==> src/rtl/colour_key_tracker_pkg.sv <==
`default_nettype none
// +----------------------------------------------------------------------+
// | colour_key_pkg                                                       |
// | Shared types and constants for the colour-key tracking pipeline.     |
// | Revision: 1.0                                                        |
// +----------------------------------------------------------------------+
package colour_key_pkg;

   localparam int PKG_DW = 8;

   typedef enum logic [1:0] {
      MODE_PASS    = 2'd0,
      MODE_MASK    = 2'd1,
      MODE_OVERLAY = 2'd2,
      MODE_BBOX    = 2'd3
   } mode_e;

   typedef struct packed {
      logic [PKG_DW-1:0] r;
      logic [PKG_DW-1:0] g;
      logic [PKG_DW-1:0] b;
   } rgb_t;

   // Overlay colours as {R,G,B} full-scale flags so they scale with any channel width.
   localparam logic [2:0] C_OVERLAY_RGB = 3'b100;
   localparam logic [2:0] C_OUTLINE_RGB = 3'b010;

endpackage
`default_nettype wire

==> src/rtl/colour_key_tracker_pixel_xy_counter.sv <==
`default_nettype none
// +----------------------------------------------------------------------+
// | pixel_xy_counter                                                     |
// | Active-pixel x/y position from BLANK_N and VS edges.                 |
// | Revision: 1.0                                                        |
// +----------------------------------------------------------------------+
module pixel_xy_counter #(
   parameter int WIDTH  = 640,
   parameter int HEIGHT = 480,
   parameter int XW     = $clog2(WIDTH),
   parameter int YW     = $clog2(HEIGHT)
) (
   input  logic          VGA_CLK,
   input  logic          reset_n,
   input  logic          blank_n,
   input  logic          vs,
   output logic [XW-1:0] x,
   output logic [YW-1:0] y,
   output logic          line_end,
   output logic          frame_start
);

   localparam logic [XW-1:0] C_X_LAST = XW'(WIDTH - 1);
   localparam logic [YW-1:0] C_Y_LAST = YW'(HEIGHT - 1);

   logic [XW-1:0] r_x;
   logic [YW-1:0] r_y;
   logic          r_blank_d;
   logic          r_vs_d;

   assign line_end    = r_blank_d & ~blank_n;
   assign frame_start = r_vs_d & ~vs;
   assign x           = r_x;
   assign y           = r_y;

   // VS history resets high so a low VS right after reset still closes the partial frame.
   always_ff @(posedge VGA_CLK or negedge reset_n) begin
      if (!reset_n) begin
         r_x       <= '0;
         r_y       <= '0;
         r_blank_d <= 1'b0;
         r_vs_d    <= 1'b1;
      end else begin
         r_blank_d <= blank_n;
         r_vs_d    <= vs;
         if (!vs) begin
            r_x <= '0;
            r_y <= '0;
         end else if (line_end) begin
            r_x <= '0;
            if (r_y != C_Y_LAST) r_y <= r_y + YW'(1);
         end else if (blank_n && (r_x != C_X_LAST)) begin
            r_x <= r_x + XW'(1);
         end
      end
   end

endmodule
`default_nettype wire

==> src/rtl/colour_key_tracker.sv <==
`default_nettype none
// +----------------------------------------------------------------------+
// | colour_key_tracker                                                   |
// | Inline colour-window keyer with display modes and per-frame bbox.    |
// | Revision: 1.0                                                        |
// +----------------------------------------------------------------------+
module colour_key_tracker #(
   parameter int WIDTH  = 640,
   parameter int HEIGHT = 480,
   parameter int DW     = 8,
   parameter int XW     = $clog2(WIDTH),
   parameter int YW     = $clog2(HEIGHT),
   parameter int CW     = $clog2(WIDTH * HEIGHT + 1)
) (
   input  logic            VGA_CLK,
   input  logic            reset_n,
   input  logic [DW-1:0]   iVGA_R,
   input  logic [DW-1:0]   iVGA_G,
   input  logic [DW-1:0]   iVGA_B,
   input  logic            iVGA_HS,
   input  logic            iVGA_VS,
   input  logic            iVGA_SYNC_N,
   input  logic            iVGA_BLANK_N,
   input  logic [3*DW-1:0] cfg_lo,
   input  logic [3*DW-1:0] cfg_hi,
   input  logic [1:0]      cfg_mode,
   output logic [DW-1:0]   oVGA_R,
   output logic [DW-1:0]   oVGA_G,
   output logic [DW-1:0]   oVGA_B,
   output logic            oVGA_HS,
   output logic            oVGA_VS,
   output logic            oVGA_SYNC_N,
   output logic            oVGA_BLANK_N,
   output logic            stat_valid,
   output logic            stat_found,
   output logic [CW-1:0]   stat_count,
   output logic [XW-1:0]   stat_xmin,
   output logic [XW-1:0]   stat_xmax,
   output logic [YW-1:0]   stat_ymin,
   output logic [YW-1:0]   stat_ymax
);

   import colour_key_pkg::*;

   function automatic logic [3*DW-1:0] f_expand(input logic [2:0] sel);
      f_expand = {{DW{sel[2]}}, {DW{sel[1]}}, {DW{sel[0]}}};
   endfunction

   logic [3*DW-1:0] r_lo, r_hi;
   mode_e           r_mode;
   logic [CW-1:0]   r_acc_count;
   logic [XW-1:0]   r_acc_xmin, r_acc_xmax;
   logic [YW-1:0]   r_acc_ymin, r_acc_ymax;

   logic [3*DW-1:0] r_s1_rgb;
   logic            r_s1_hs, r_s1_vs, r_s1_sync_n, r_s1_blank_n, r_s1_match;
   logic [XW-1:0]   r_s1_x;
   logic [YW-1:0]   r_s1_y;
   mode_e           r_s1_mode;

   logic [3*DW-1:0] w_in;
   logic [XW-1:0]   w_x;
   logic [YW-1:0]   w_y;
   logic            w_unused_line_end;
   logic            w_frame_start;
   logic            w_match;
   logic            w_on_perim;
   logic [3*DW-1:0] w_rgb;

   assign w_in = {iVGA_R, iVGA_G, iVGA_B};

   pixel_xy_counter #(
      .WIDTH (WIDTH),
      .HEIGHT(HEIGHT),
      .XW    (XW),
      .YW    (YW)
   ) u_xy (
      .VGA_CLK    (VGA_CLK),
      .reset_n    (reset_n),
      .blank_n    (iVGA_BLANK_N),
      .vs         (iVGA_VS),
      .x          (w_x),
      .y          (w_y),
      .line_end   (w_unused_line_end),
      .frame_start(w_frame_start)
   );

   // An inverted window (lo > hi) can never satisfy both bounds, so it needs no special case.
   always_comb begin
      w_match = iVGA_BLANK_N;
      for (int c = 0; c < 3; c++) begin
         if ((w_in[c*DW +: DW] < r_lo[c*DW +: DW]) || (w_in[c*DW +: DW] > r_hi[c*DW +: DW]))
            w_match = 1'b0;
      end
   end

   always_ff @(posedge VGA_CLK or negedge reset_n) begin
      if (!reset_n) begin
         r_lo        <= '0;
         r_hi        <= '0;
         r_mode      <= MODE_PASS;
         r_acc_count <= '0;
         r_acc_xmin  <= '0;
         r_acc_xmax  <= '0;
         r_acc_ymin  <= '0;
         r_acc_ymax  <= '0;
         stat_valid  <= 1'b0;
         stat_found  <= 1'b0;
         stat_count  <= '0;
         stat_xmin   <= '0;
         stat_xmax   <= '0;
         stat_ymin   <= '0;
         stat_ymax   <= '0;
      end else begin
         stat_valid <= w_frame_start;
         if (w_frame_start) begin
            r_lo        <= cfg_lo;
            r_hi        <= cfg_hi;
            r_mode      <= mode_e'(cfg_mode);
            stat_found  <= (r_acc_count != '0);
            stat_count  <= r_acc_count;
            stat_xmin   <= r_acc_xmin;
            stat_xmax   <= r_acc_xmax;
            stat_ymin   <= r_acc_ymin;
            stat_ymax   <= r_acc_ymax;
            r_acc_count <= '0;
            r_acc_xmin  <= '0;
            r_acc_xmax  <= '0;
            r_acc_ymin  <= '0;
            r_acc_ymax  <= '0;
         end else if (w_match) begin
            r_acc_count <= r_acc_count + CW'(1);
            if (r_acc_count == '0) begin
               r_acc_xmin <= w_x;
               r_acc_xmax <= w_x;
               r_acc_ymin <= w_y;
               r_acc_ymax <= w_y;
            end else begin
               if (w_x < r_acc_xmin) r_acc_xmin <= w_x;
               if (w_x > r_acc_xmax) r_acc_xmax <= w_x;
               if (w_y < r_acc_ymin) r_acc_ymin <= w_y;
               if (w_y > r_acc_ymax) r_acc_ymax <= w_y;
            end
         end
      end
   end

   always_ff @(posedge VGA_CLK or negedge reset_n) begin
      if (!reset_n) begin
         r_s1_rgb     <= '0;
         r_s1_hs      <= 1'b1;
         r_s1_vs      <= 1'b1;
         r_s1_sync_n  <= 1'b0;
         r_s1_blank_n <= 1'b0;
         r_s1_match   <= 1'b0;
         r_s1_x       <= '0;
         r_s1_y       <= '0;
         r_s1_mode    <= MODE_PASS;
      end else begin
         r_s1_rgb     <= w_in;
         r_s1_hs      <= iVGA_HS;
         r_s1_vs      <= iVGA_VS;
         r_s1_sync_n  <= iVGA_SYNC_N;
         r_s1_blank_n <= iVGA_BLANK_N;
         r_s1_match   <= w_match;
         r_s1_x       <= w_x;
         r_s1_y       <= w_y;
         r_s1_mode    <= r_mode;
      end
   end

   always_comb begin
      w_on_perim = stat_found &&
                   ((((r_s1_x == stat_xmin) || (r_s1_x == stat_xmax)) &&
                     (r_s1_y >= stat_ymin) && (r_s1_y <= stat_ymax)) ||
                    (((r_s1_y == stat_ymin) || (r_s1_y == stat_ymax)) &&
                     (r_s1_x >= stat_xmin) && (r_s1_x <= stat_xmax)));
      w_rgb = r_s1_rgb;
      case (r_s1_mode)
         MODE_PASS:    w_rgb = r_s1_rgb;
         MODE_MASK:    w_rgb = r_s1_match ? f_expand(3'b111) : '0;
         MODE_OVERLAY: if (r_s1_match) w_rgb = f_expand(C_OVERLAY_RGB);
         MODE_BBOX:    if (w_on_perim) w_rgb = f_expand(C_OUTLINE_RGB);
         default:      w_rgb = r_s1_rgb;
      endcase
      if (!r_s1_blank_n) w_rgb = '0;
   end

   always_ff @(posedge VGA_CLK or negedge reset_n) begin
      if (!reset_n) begin
         oVGA_R       <= '0;
         oVGA_G       <= '0;
         oVGA_B       <= '0;
         oVGA_HS      <= 1'b1;
         oVGA_VS      <= 1'b1;
         oVGA_SYNC_N  <= 1'b0;
         oVGA_BLANK_N <= 1'b0;
      end else begin
         oVGA_R       <= w_rgb[3*DW-1:2*DW];
         oVGA_G       <= w_rgb[2*DW-1:DW];
         oVGA_B       <= w_rgb[DW-1:0];
         oVGA_HS      <= r_s1_hs;
         oVGA_VS      <= r_s1_vs;
         oVGA_SYNC_N  <= r_s1_sync_n;
         oVGA_BLANK_N <= r_s1_blank_n;
      end
   end

endmodule
`default_nettype wire
==> config.mk <==
export PLATFORM = asap7
export DESIGN_NAME = colour_key_tracker
export DESIGN_NICKNAME = d
export VERILOG_FILES = /design/src/rtl/colour_key_tracker_pkg.sv /design/src/rtl/colour_key_tracker_pixel_xy_counter.sv /design/src/rtl/colour_key_tracker.sv
export SDC_FILE = /design/constraint.sdc
export NUM_CORES = 1
export LEC_CHECK = 0
export BUFFER_PORTS_ARGS = -buffer_cell BUFx2_ASAP7_75t_R
export CORE_MARGIN = 1
export CORE_UTILIZATION = 35
export CORNER = BC
export CTS_BUF_LIST = BUFx8_ASAP7_75t_R
export CTS_CLUSTER_SIZE = 28
export DETAILED_ROUTE_END_ITERATION = 16
export PLACE_DENSITY_LB_ADDON = 0.25
export SYNTH_ARGS = -nofsm -noshare
export SYNTH_HDL_FRONTEND = slang
export SYNTH_SLANG_ARGS = --single-unit
==> constraint.sdc <==
# times in ps, capacitances in fF
create_clock -name VGA_CLK -period 270 [get_ports VGA_CLK]
set_input_delay 0 -clock VGA_CLK [delete_from_list [all_inputs] [get_ports VGA_CLK]]
set_output_delay 0 -clock VGA_CLK [all_outputs]
set_load 10 [all_outputs]
Yosys cells after proc, flatten, opt, wreduce, memory -nomap -nowiden
Index checks and enable logic that the tools add are counted.

storage, ports and cells
  bits in registers = 263
  latch bits = 0
  bits in writable memories = 0
  memory bits (read-only) = 0
  input bits = 80
  word-level logic and storage cells = 123
  memories kept = 0

cells by class
  $add $sub $neg = 3
  multipliers = 0
  divide/modulo/power cells = 0
  $lt $le $gt $ge = 14
  equal/unequal tests = 12
  shifts and indexed selects = 0
  muxes and demuxes = 32
  bitwise logic cells = 4
  reduce and logical (&&, ||, !) cells = 25

operators with widths
  cell                   count
  $mux 10                11
  $mux 9                 11
  $mux 24                4
  $pmux 24 s4            1
  $mux 19                2
  $gt 8x8->1             3
  $lt 8x8->1             3
  $eq 10x10->1           2
  $add 19x1->19 const B  1
  $logic_not 19->1       1
  $reduce_bool 19->1     1
  $eq 9x9->1             2
  $reduce_bool 3->1      4
  $add 10x1->10 const B  1
  $ge 10x10->1           1
  $gt 10x10->1           1
  $le 10x10->1           1
  $lt 10x10->1           1
  $ne 10x10->1 const B   1
  $reduce_and 2->1       5
  $add 9x1->9 const B    1
  $ge 9x9->1             1
  $gt 9x9->1             1
  $le 9x9->1             1
  other kinds (13)       29

Depth between registers and ports, before layout
Gate-level depths: netlist (run 1).

  depth after elaboration = 9
  mapped depth = 10
  gate-level depth less buffers = 8

Modules after synthesis
From an unflattened synthesis (run 1), not the netlist that was laid out.

second synthesis, totals
  cell total of the unflattened synthesis = 1,348
  area, all modules = 204.339 um^2

modules (own cells, without submodules)
  module              instances  cells each  area each (um^2)  seq. area each (um^2)
  colour_key_tracker  1          1,219       186.070           92.496
  pixel_xy_counter    1          129         18.269            7.961

Least setup slack after synthesis (run 1)
OpenSTA, ideal clock, no wires.

  path type = register to register
  from = register stat_ymin[6]
  to = register oVGA_G[6]
  setup time = 14.7 ps
  data arrival time = 270.2 ps
  path slack = -14.9 ps
  cell stages (with the launch flop) = 10
  path buffers = 1
  period minus slack after synthesis = 284.9 ps
  cell sequence = DFFASRHQNx1 INVx1 NAND2x1 AND5x1 AND2x2 AO31x2 AND5x2 OA31x2 BUFx12f OA21x2

between the ends
  cells in the longest elaborated chain, start to end = 9
  elaborated cells between the ends (all ways) = 12

ends and longest elaborated chain
  what                                                line                       RTL
  start: declaration                                  colour_key_tracker.sv:39   output logic [YW-1:0] stat_ymin,
  start signal: assignment                            colour_key_tracker.sv:124  stat_ymin <= r_acc_ymin;
  branches (longest 4 deep; another with $ge 9x9->1)  n/a
  $logic_or 1x1->1 (*)                                colour_key_tracker.sv:175  (r_s1_y >= stat_ymin) && (r_s1_y <= stat_ymax)) ||
  $logic_and 1x1->1 (*)                               colour_key_tracker.sv:173  w_on_perim = stat_found &&
  $mux 24 (*)                                         colour_key_tracker.sv:183  MODE_BBOX: if (w_on_perim) w_rgb = f_expand(C_OUTLINE_RGB);
  $pmux 24 s4 (*)                                     colour_key_tracker.sv:179  case (r_s1_mode)
  $mux 24 (*)                                         colour_key_tracker.sv:186  if (!r_s1_blank_n) w_rgb = '0;
  net w_rgb[14]                                       colour_key_tracker.sv:68   logic [3*DW-1:0] w_rgb;
  end signal: assignment                              colour_key_tracker.sv:200  oVGA_G <= w_rgb[2*DW-1:DW];
  end: declaration                                    colour_key_tracker.sv:28   output logic [DW-1:0] oVGA_G,

Mark *: on every way through the listed nets, which the timed path passes.
A chain may end at the register's enable or synchronous reset.

Final worst setup path (run 1)
  from = register r_hi[18]
  to = register r_acc_ymin[2]

between the ends
  cells in the longest elaborated chain, start to end = 5

ends and longest elaborated chain
  what                         line                       RTL
  start: declaration           colour_key_tracker.sv:49   logic [3*DW-1:0] r_lo, r_hi;
  start signal: assignment     colour_key_tracker.sv:118  r_hi <= cfg_hi;
  $gt 8x8->1                   colour_key_tracker.sv:92   if ((w_in[c*DW +: DW] < r_lo[c*DW +: DW]) || (w_in[c*DW +: DW] > r_hi[c*DW +: DW]))
  $logic_or 1x1->1             colour_key_tracker.sv:92
  $mux 1                       colour_key_tracker.sv:92
  $reduce_bool 2->1 (no line)  n/a
  $reduce_and 2->1 (no line)   n/a
  end signal: assignment       colour_key_tracker.sv:136  r_acc_ymin <= w_y;
  end signal: assignment       colour_key_tracker.sv:141  if (w_y < r_acc_ymin) r_acc_ymin <= w_y;
  end: declaration             colour_key_tracker.sv:53   logic [YW-1:0] r_acc_ymin, r_acc_ymax;

No other way between the ends.

==> key figures, run 1 <==
Route
  – DRC viols: 0
  – Drt via density: 6.73
  – Initial DRC count: 341
  – Detailed-route via count: 16406
  – Post-Route WL: 5350 um
  – TritonRoute pass-1 iters: 4
  – DR WL/cell: 2.20 um
  – ANT nets after route: 0

Clock tree
  – CTS H-tree depth: 2
  – CTS tree: built
  – CTS Sinks: 263
  – Clock Latency Late Sink: 64 ps
  – Clock Tree Root: BUFx8
  – Max clock buf depth: 3
  – Num CTS Buffers: 34
  – Clock transition at path regs: 12 ps

Power
  – VDD IR max: 4.05 mV
  – Power per cell area: 13900 mW/mm^2
  – Overall power: 3.84 mW
  – Leak pwr: 145 nW

Worst setup path
  – Worst reg2reg setup slack: -11 ps
  – Worst path required time: 316 ps
  – Crit Path Max Fanout: 11
  – Crit Path Category: flip-flop to flip-flop
  – Critical path arrival: 326 ps
  – Worst setup EP type: flip-flop
  – Worst setup SP type: flip-flop

Die
  – IO Count: 167
  – DIE AREA: 675 sq um
  – Initial core utilization: 0.354
  – Die H: 26.0 um
  – Core area: 568 sq um
  – Std-Cell Rows: 88
  – Chip Width: 26.0 um

Synthesis
  – Synth Flop Type: DFFASRHQNx1
  – Synth top cells by count: DFFASRHQNx1, INVx1, NAND2x1, AO21x1, OA21x2
  – Yosys cell types: 45
  – Avg Inst Size Synth: 0.154 sq um
  – Mapped Cells: 1307
  – Synth area leader: DFFASRHQNx1
  – Flops & latches, synth: 263
  – Mapped Area: 201 sq um
  – Sequential area share after synthesis: 0.495
  – FFs w/ async S/R, synth: 1.00
  – Synth warn: 1
  – Most common cell in the netlist: DFFASRHQNx1
  – Synth top area share: 0.495
  – Synth top area cells: DFFASRHQNx1, NAND2x1, OA21x2, AO21x1, INVx1

Timing
  – Final setup viols: 37
  – Max frequency: 3560 MHz
  – Crit path time final: 281 ps
  – Final Skew: 4.90 ps
  – Least-Margin Pin Slew: 196 ps
  – RSZ-0062 raised after global routing: true
  – Max-slew violation count: 0
  – Final worst-path cycle share: 1.04
  – Slew HR: 0.388
  – Worst Slack Setup Final: -10.5 ps
  – Final Hold Viols: 0

Run
  – Max Cap Viol: 0

Finish
  – Total Nets Final: 2318
  – Area grow syn2layout: 36.9%
  – Non-Filler Instances: 2437
  – # diodes: 0
  – Share of cells above drive strength 1: 0.471

GRT
  – Largest net degree at the start of global routing: 119
  – Aggregate global-route resource usage: 0.0945
  – First-pass GRT wire length: 8120 um
  – Total congestion overflow: 0
  – Vias in the first global route: 15365

Placement
  – DP HPWL: 3520 um
  – Placed cell count: 1968
  – Input/output buffers: 166
  – GP Congestion: 0.576

Min path
  – Hold Crit Class: primary input to flip-flop

Outcome
  – Failing checks: negative setup slack
  – Status: finished with violations
==> metal layers <==
| metal | vias to the layer above | GRT usage | routed length [um] |
|---|---|---|---|
| M3 | 991 | 0.197 | 2680 |
| M4 | 287 | 0.0220 | 465 |
| M1 | 6075 | - | - |
| M6 | 0 | 0 | 5 |
| M7 | - | 0 | 0 |
| M2 | 9051 | 0.206 | 1870 |
| M5 | 2 | 0.0370 | 327 |
==> metrics by stage <==
stage	instance area [sq um]	utilization	setup WS [ps]	setup TNS, ps	hold slack (ps)
finish	275	0.485	-10.5	-239	4.91
global route	275	0.485	-12.3	-420	1.31
CTS	275	0.483	-3.72	-52.6	0.0614
detailed placement	236	0.416	-5.15	-94.0	1.14
global placement	236	0.416	-3.25	-31.0	1.20
floorplan	213	-	-5.45	-10.9	-25.8
==> worst paths after layout <==
kind	start	cells after the start	end
setup / recovery	r_hi[18]	10	r_acc_ymin[2]
hold / removal	iVGA_BLANK_N	5	u_xy.r_blank_d
setup reg to reg	r_hi[18]	10	r_acc_ymin[2]
hold reg to reg	r_mode[0]	1	r_s1_mode[0]
max in group asynchronous	reset_n	7	oVGA_HS
min in group asynchronous	reset_n	7	r_acc_xmax[2]
==> repair_timing <==
item	4_1_cts	5_1_grt
pin swaps	11	17
setup buffers	4	5
setup endpoints to repair	59	65
cloned	1	1
endpoints found under the hold margin	172	2
hold buffers	397	2
==> worst max-delay path, stage by stage (launching register included) <==
cell	delay [ps]
DFFASRHQNx1	49
XOR2x2	24
OA211x2	26
OA21x2	17
OA21x2	18
OR4x1	27
BUFx6f	17
OA21x2	23
BUFx6f	18
OR4x1	30
OAI21x1	7
==> state kept, by name, indices dropped and copies added (netlist names), 2 cells and up <==
signal       cells
u_xy.x          10
u_xy.y           9
r_acc_xmax      10
stat_ymax        9
oVGA_B           8
r_s1_rgb        24
r_acc_ymin       9
r_s1_x          10
stat_xmax       10
oVGA_R           8
r_acc_xmin      10
stat_count      19
r_s1_y           9
r_hi            24
stat_ymin        9
r_lo            24
r_acc_count     19
r_s1_mode        2
r_mode           2
stat_xmin       10
r_acc_ymax       9
oVGA_G           8
==> cells in the final DEF (no fill, tap or decap), drive strengths merged, types with 34 or more instances in the layout <==
master | netlist | routed
OR2 | 34 | 34
BUF | 63 | 739
INV | 162 | 176
NOR2 | 63 | 64
OA211 | 38 | 38
AO21 | 91 | 91
NAND2 | 104 | 104
TIEHI | 1 | 263
DFFASRHQN | 263 | 263
OAI21 | 40 | 40
OR3 | 56 | 56
OA21 | 80 | 80
OR4 | 38 | 38
==> final cells by class <==
cell class	instances	area, sq um
well taps	176	5.13
repair buffers	694	53.4
clock inverters	14	0.758
flip-flops and latches	263	99.7
tie cells	263	11.5
inverters	162	7.30
clock buffers	45	7.87
multi-input cells	820	89.7
fillers	2807	293
==> report_power, final <==
| group | switching [mW] | internal, mW | leakage, nW | total, mW |
|---|---|---|---|---|
| Clock | 0.560 | 0.763 | 7.24 | 1.32 |
| Sequential | 0.112 | 1.20 | 29.0 | 1.31 |
| Combinational | 0.651 | 0.555 | 109 | 1.21 |
| Total | 1.32 | 2.52 | 145 | 3.84 |
==> kinds of logic (layout without fill, tap and decap cells) <==
| group | count (synthesis) | count (layout) | share of synthesized area |
|---|---|---|---|
| adders and majority gates | 18 | 18 | 0.0117 |
| other | 1 | 263 | 0.000217 |
| AOI/OAI and AO/OA | 349 | 350 | 0.203 |
| and+or+nand+nor | 388 | 389 | 0.178 |
| xor gates and xnor gates | 63 | 63 | 0.0506 |
| DFF | 263 | 263 | 0.495 |
| buffers and inverters | 225 | 915 | 0.0607 |
Note: power is estimated with default switching activity, not from simulation.
==> run 2, diff against run 1 <==
- SKIP_CTS_REPAIR_TIMING: unset -> 1
==> run 2 against run 1 <==
Against the previous run:
- the flow still finishes with violations (negative setup slack)
- wire length fell by 0.80%
- clock skew fell by 0.19 ps
- via count fell by 0.70%
- total power fell by 0.16%
- largest power group unchanged
==> key figures, run 2 (synthesized netlist as in run 1, its figures left out) <==
Clock tree
  – Clock transition at path regs: 14 ps
  – CTS Sinks: 263
  – CTS H-tree depth: 2
  – Num CTS Buffers: 34
  – Clock Tree Root: BUFx8
  – Max clock buf depth: 3
  – CTS tree: built
  – Clock Latency Late Sink: 63 ps

Timing
  – Final Hold Viols: 0
  – Least-Margin Pin Slew: 210 ps
  – Slew HR: 0.343
  – Crit path time final: 281 ps
  – Worst Slack Setup Final: -11.0 ps
  – Final worst-path cycle share: 1.04
  – RSZ-0062 raised after global routing: true
  – Final Skew: 4.72 ps
  – Final setup viols: 38
  – Worst hold margin: 1.41 ps
  – Setup TNS: -287 ps
  – Max frequency: 3560 MHz
  – Max-slew violation count: 0

Finish
  – Fill cells: 2797
  – # diodes: 0
  – Fin area: 275 sq um
  – Leading cell type in the layout, fill and taps excluded: BUFx2
  – Area grow syn2layout: 36.5%
  – Top Registers: r_hi (24), r_lo (24), r_s1_rgb (24)
  – Total Nets Final: 2308
  – Commonest cells after routing, fill and taps aside: BUFx2, DFFASRHQNx1, TIEHIx1, INVx1, BUFx3
  – Share of cells above drive strength 1: 0.470
  – Non-Filler Instances: 2427

Route
  – Drt via density: 6.71
  – DR WL/cell: 2.19 um
  – Initial DRC count: 461
  – TritonRoute pass-1 iters: 5
  – Detailed-route via count: 16291
  – Post-Route WL: 5310 um
  – DRC viols: 0
  – ANT nets after route: 0

Min path
  – Hold Crit Class: primary input to flip-flop
  – HP Start: iVGA_VS

Placement
  – DP HPWL: 3520 um
  – Post-DP Area: 236 sq um
  – Input/output buffers: 166
  – Placed cell count: 1968
  – GP Congestion: 0.576

Worst setup path
  – Launch point of the worst reg-to-reg path: r_hi[18]
  – Crit Path Category: flip-flop to flip-flop
  – Worst setup EP type: flip-flop
  – Worst setup path startpoint: r_hi[18]
  – Crit Path Max Fanout: 11
  – Critical path arrival: 327 ps
  – Worst setup SP type: flip-flop
  – Worst path required time: 316 ps

GRT
  – Largest net degree at the start of global routing: 119
  – Total congestion overflow: 0
  – Aggregate global-route resource usage: 0.0824
  – Vias in the first global route: 12889
  – First-pass GRT wire length: 7090 um

Run
  – Max Cap Viol: 0

Die
  – DIE AREA: 675 sq um
  – Initial core utilization: 0.354
  – Die H: 26.0 um
  – Std-Cell Rows: 88
  – IO Count: 167
  – Chip Width: 26.0 um
  – Core area: 568 sq um

Power
  – Overall power: 3.83 mW
  – VDD IR max: 4.02 mV
  – Power per cell area: 14000 mW/mm^2
  – Leak pwr: 144 nW

Outcome
  – Status: finished with violations
  – Failing checks: negative setup slack
## run 2: routing by layer
metal | global-route usage | wire length, um | part of all wire | up-vias
M6 | 0 | 1 | 0.00019 | 2
M3 | 0.166 | 2680 | 0.51 | 965
M2 | 0.192 | 1880 | 0.35 | 9005
M5 | 0.0244 | 293 | 0.055 | 4
M7 | 0 | 1 | 0.00019 | -
M4 | 0.0214 | 444 | 0.084 | 262
M1 | - | - | - | 6053
## run 2: worst paths after layout
kind                                       to  slack (ps)  cells after the start
worst max-delay path            r_acc_ymin[2]         -11                     10
worst max register to register  r_acc_ymin[2]         -11                     10
worst min-delay path              u_xy.r_vs_d           1                      5
max in group asynchronous             oVGA_HS         179                      6
worst min register to register   r_s1_mode[0]          32                      1
min in group asynchronous           u_xy.x[8]           5                      6
## run 2: power breakdown
| part | total [mW] | internal [mW] | switching [mW] |
|---|---|---|---|
| registers | 1.31 | 1.20 | 0.112 |
| clock network | 1.32 | 0.763 | 0.559 |
| logic | 1.20 | 0.552 | 0.648 |
| total | 3.83 | 2.52 | 1.32 |
## run 2: through the flow
step / utilization / worst slack (ps)
global route: 0.483 / -11.7
CTS: 0.431 / -9.37
detailed placement: 0.416 / -5.15
global placement: 0.416 / -3.25
finish: 0.483 / -11.0
floorplan: - / -5.45
## run 2: worst max-delay path, cell delays in order, from the launching register on
cell         delay, ps
DFFASRHQNx1         51
XOR2x2              24
OA211x2             26
OA21x2              17
OA21x2              17
OR4x1               27
BUFx6f              17
OA21x2              23
BUFx6f              18
OR4x1               30
OAI21x1              7
## run 2: cell type report
cell class                      count  area [sq um]  share of cell area
Sequential cell                   263          99.7               0.363
Multi-Input combinational cell    819          89.7               0.326
Timing Repair Buffer              685          52.7               0.192
Tie cell                          263          11.5              0.0419
Clock buffer                       45          7.87              0.0287
Inverter                          162          7.30              0.0266
Tap cell                          176          5.13              0.0187
Clock inverter                     14         0.758             0.00276
==> run 3, diff against run 2 <==
- CORE_UTILIZATION: 35 -> 55
- MAX_ROUTING_LAYER: unset -> M5
==> run 3 against run 2 <==
Against the previous run:
- cell area is essentially flat
- clock power shrank 5%
- sequential share of layout area is essentially flat
- sequential power is essentially flat
- clock-buffer cell count shrank 4
- highest routed layer is now M5
- the flow finishes with violations (negative hold slack, negative setup slack)
- combinational power grew 4%
- worst hold slack lost 14 ps
- worst setup slack lost 9.0 ps
- register-to-register slack lost 9 ps
- total power shrank 0.57%
- via count grew 4.8%
- global-route usage grew 6.1 points
==> key figures, run 3 (synthesized netlist as in run 1, its figures left out) <==
Outcome
  – Status: finished with violations
  – Failing checks: negative hold slack, negative setup slack

Die
  – Core area: 360 sq um
  – Initial core utilization: 0.559
  – IO Count: 167
  – Chip Width: 21.1 um
  – DIE AREA: 446 sq um
  – Std-Cell Rows: 70
  – Die H: 21.1 um

Timing
  – Final worst-path cycle share: 1.07
  – Final Skew: 8.04 ps
  – Max frequency: 3450 MHz
  – Least-Margin Pin Slew: 294 ps
  – Slew HR: 0.0818
  – Worst hold margin: -13.1 ps
  – Worst Slack Setup Final: -20.0 ps
  – Crit path time final: 290 ps
  – RSZ-0062 raised after global routing: true
  – Max-slew violation count: 0
  – Final Hold Viols: 3
  – Final setup viols: 54

Power
  – Overall power: 3.81 mW
  – Switching component of the power: 1.34 mW
  – Int Power: 2.47 mW
  – Combinational power share: 0.327
  – VDD IR max: 5.86 mV
  – Power per cell area: 13900 mW/mm^2
  – Sequential power share: 0.345
  – Leak pwr: 144 nW
  – Switching part of the total power: 0.352
  – Clock group share of total power: 0.329

Placement
  – GP Congestion: 0.638
  – Input/output buffers: 166
  – DP HPWL: 3150 um
  – Post-DP Area: 236 sq um

Clock tree
  – CTS Sinks: 263
  – Max clock buf depth: 3
  – Num CTS Buffers: 30
  – Clock Latency Late Sink: 69 ps
  – Clock transition at path regs: 17 ps
  – CTS tree: built
  – CTS H-tree depth: 1
  – Clock Tree Root: BUFx8

Route
  – TritonRoute pass-1 iters: 4
  – Drt via density: 7.10
  – Initial DRC count: 399
  – DR WL/cell: 2.33 um
  – Post-Route WL: 5600 um
  – DRC viols: 0
  – ANT nets after route: 0
  – Detailed-route via count: 17078

GRT
  – Aggregate global-route resource usage: 0.144
  – Largest net degree at the start of global routing: 99
  – Vias in the first global route: 12913
  – Total congestion overflow: 0
  – First-pass GRT wire length: 6510 um

Min path
  – HP Start: cfg_lo[2]
  – Hold Crit Class: primary input to flip-flop

Worst setup path
  – Worst setup path startpoint: r_hi[19]
  – Crit Path Max Fanout: 6
  – Worst path required time: 321 ps
  – Launch point of the worst reg-to-reg path: r_hi[19]
  – Worst setup EP type: flip-flop
  – Crit Path Category: flip-flop to flip-flop
  – Critical path arrival: 341 ps
  – Worst setup SP type: flip-flop

Finish
  – Share of cells above drive strength 1: 0.473
  – Total Nets Final: 2322
  – Leading cell type in the layout, fill and taps excluded: BUFx2
  – Top Registers: r_hi (24), r_lo (24), r_s1_rgb (24)
  – Commonest cells after routing, fill and taps aside: BUFx2, DFFASRHQNx1, TIEHIx1, INVx1, BUFx3
  – Area grow syn2layout: 36.4%
  – # diodes: 0
  – Fin area: 274 sq um
  – Fill cells: 1559

Run
  – Max Cap Viol: 0
run 3: critical path: stages (launching register included):
cell	delay [ps]
DFFASRHQNx1	49
XOR2x2	25
OA211x2	28
OA21x2	18
OA21x2	18
OR4x2	36
BUFx3	19
OR5x1	35
XOR2x2	26
AND2x2	15
run 3: cell type report:
class	instances	area, sq um	area share
clock buffers	41	7.17	0.0261
tie cells	263	11.5	0.0419
multi-input cells	819	89.6	0.326
flip-flops and latches	263	99.7	0.363
repair buffers	703	54.3	0.198
clock inverters	15	0.875	0.00319
inverters	162	7.30	0.0266
well taps	140	4.08	0.0149
run 3: routing by layer:
metal | routed length [um] | up-vias | global-route usage
M7 | 0 | - | -
M6 | 0 | 0 | -
M5 | 380 | 0 | 0.0325
M4 | 641 | 308 | 0.0186
M3 | 2970 | 1512 | 0.233
M2 | 1610 | 9175 | 0.255
M1 | - | 6083 | -
run 3: metrics by stage:
stage	setup TNS [ps]	worst slack [ps]	instances	hold WS, ps	utilization
2_1_floorplan	-10.9	-5.45	1569	-25.8	-
3_3_place_gp	-15.6	-3.36	1938	1.66	0.655
3_5_place_dp	-88.8	-7.16	1938	1.18	0.655
4_1_cts	-224	-11.2	1994	-68.9	0.677
5_1_grt	-708	-21.5	2406	-14.7	0.762
6_report	-611	-20.0	2406	-13.1	0.762
run 3: final timing paths:
check,slack (ps),cells after the start,end
min,-13,5,r_lo[2]
max reg2reg,-20,9,r_acc_count[9]
min in group asynchronous,7,6,r_hi[20]
min reg2reg,32,1,r_s1_mode[0]
max,-20,9,r_acc_count[9]
max in group asynchronous,208,7,r_hi[6]
run 3: power groups by stage:
stage          Sequential [mW]  Clock (mW)  Combinational, mW
2_1_floorplan             1.31           0              0.801
3_3_place_gp              1.33           0               1.04
3_5_place_dp              1.33           0               1.04
4_1_cts                   1.31        1.24               1.05
5_1_grt                   1.32        1.30               1.28
6_report                  1.31        1.25               1.25
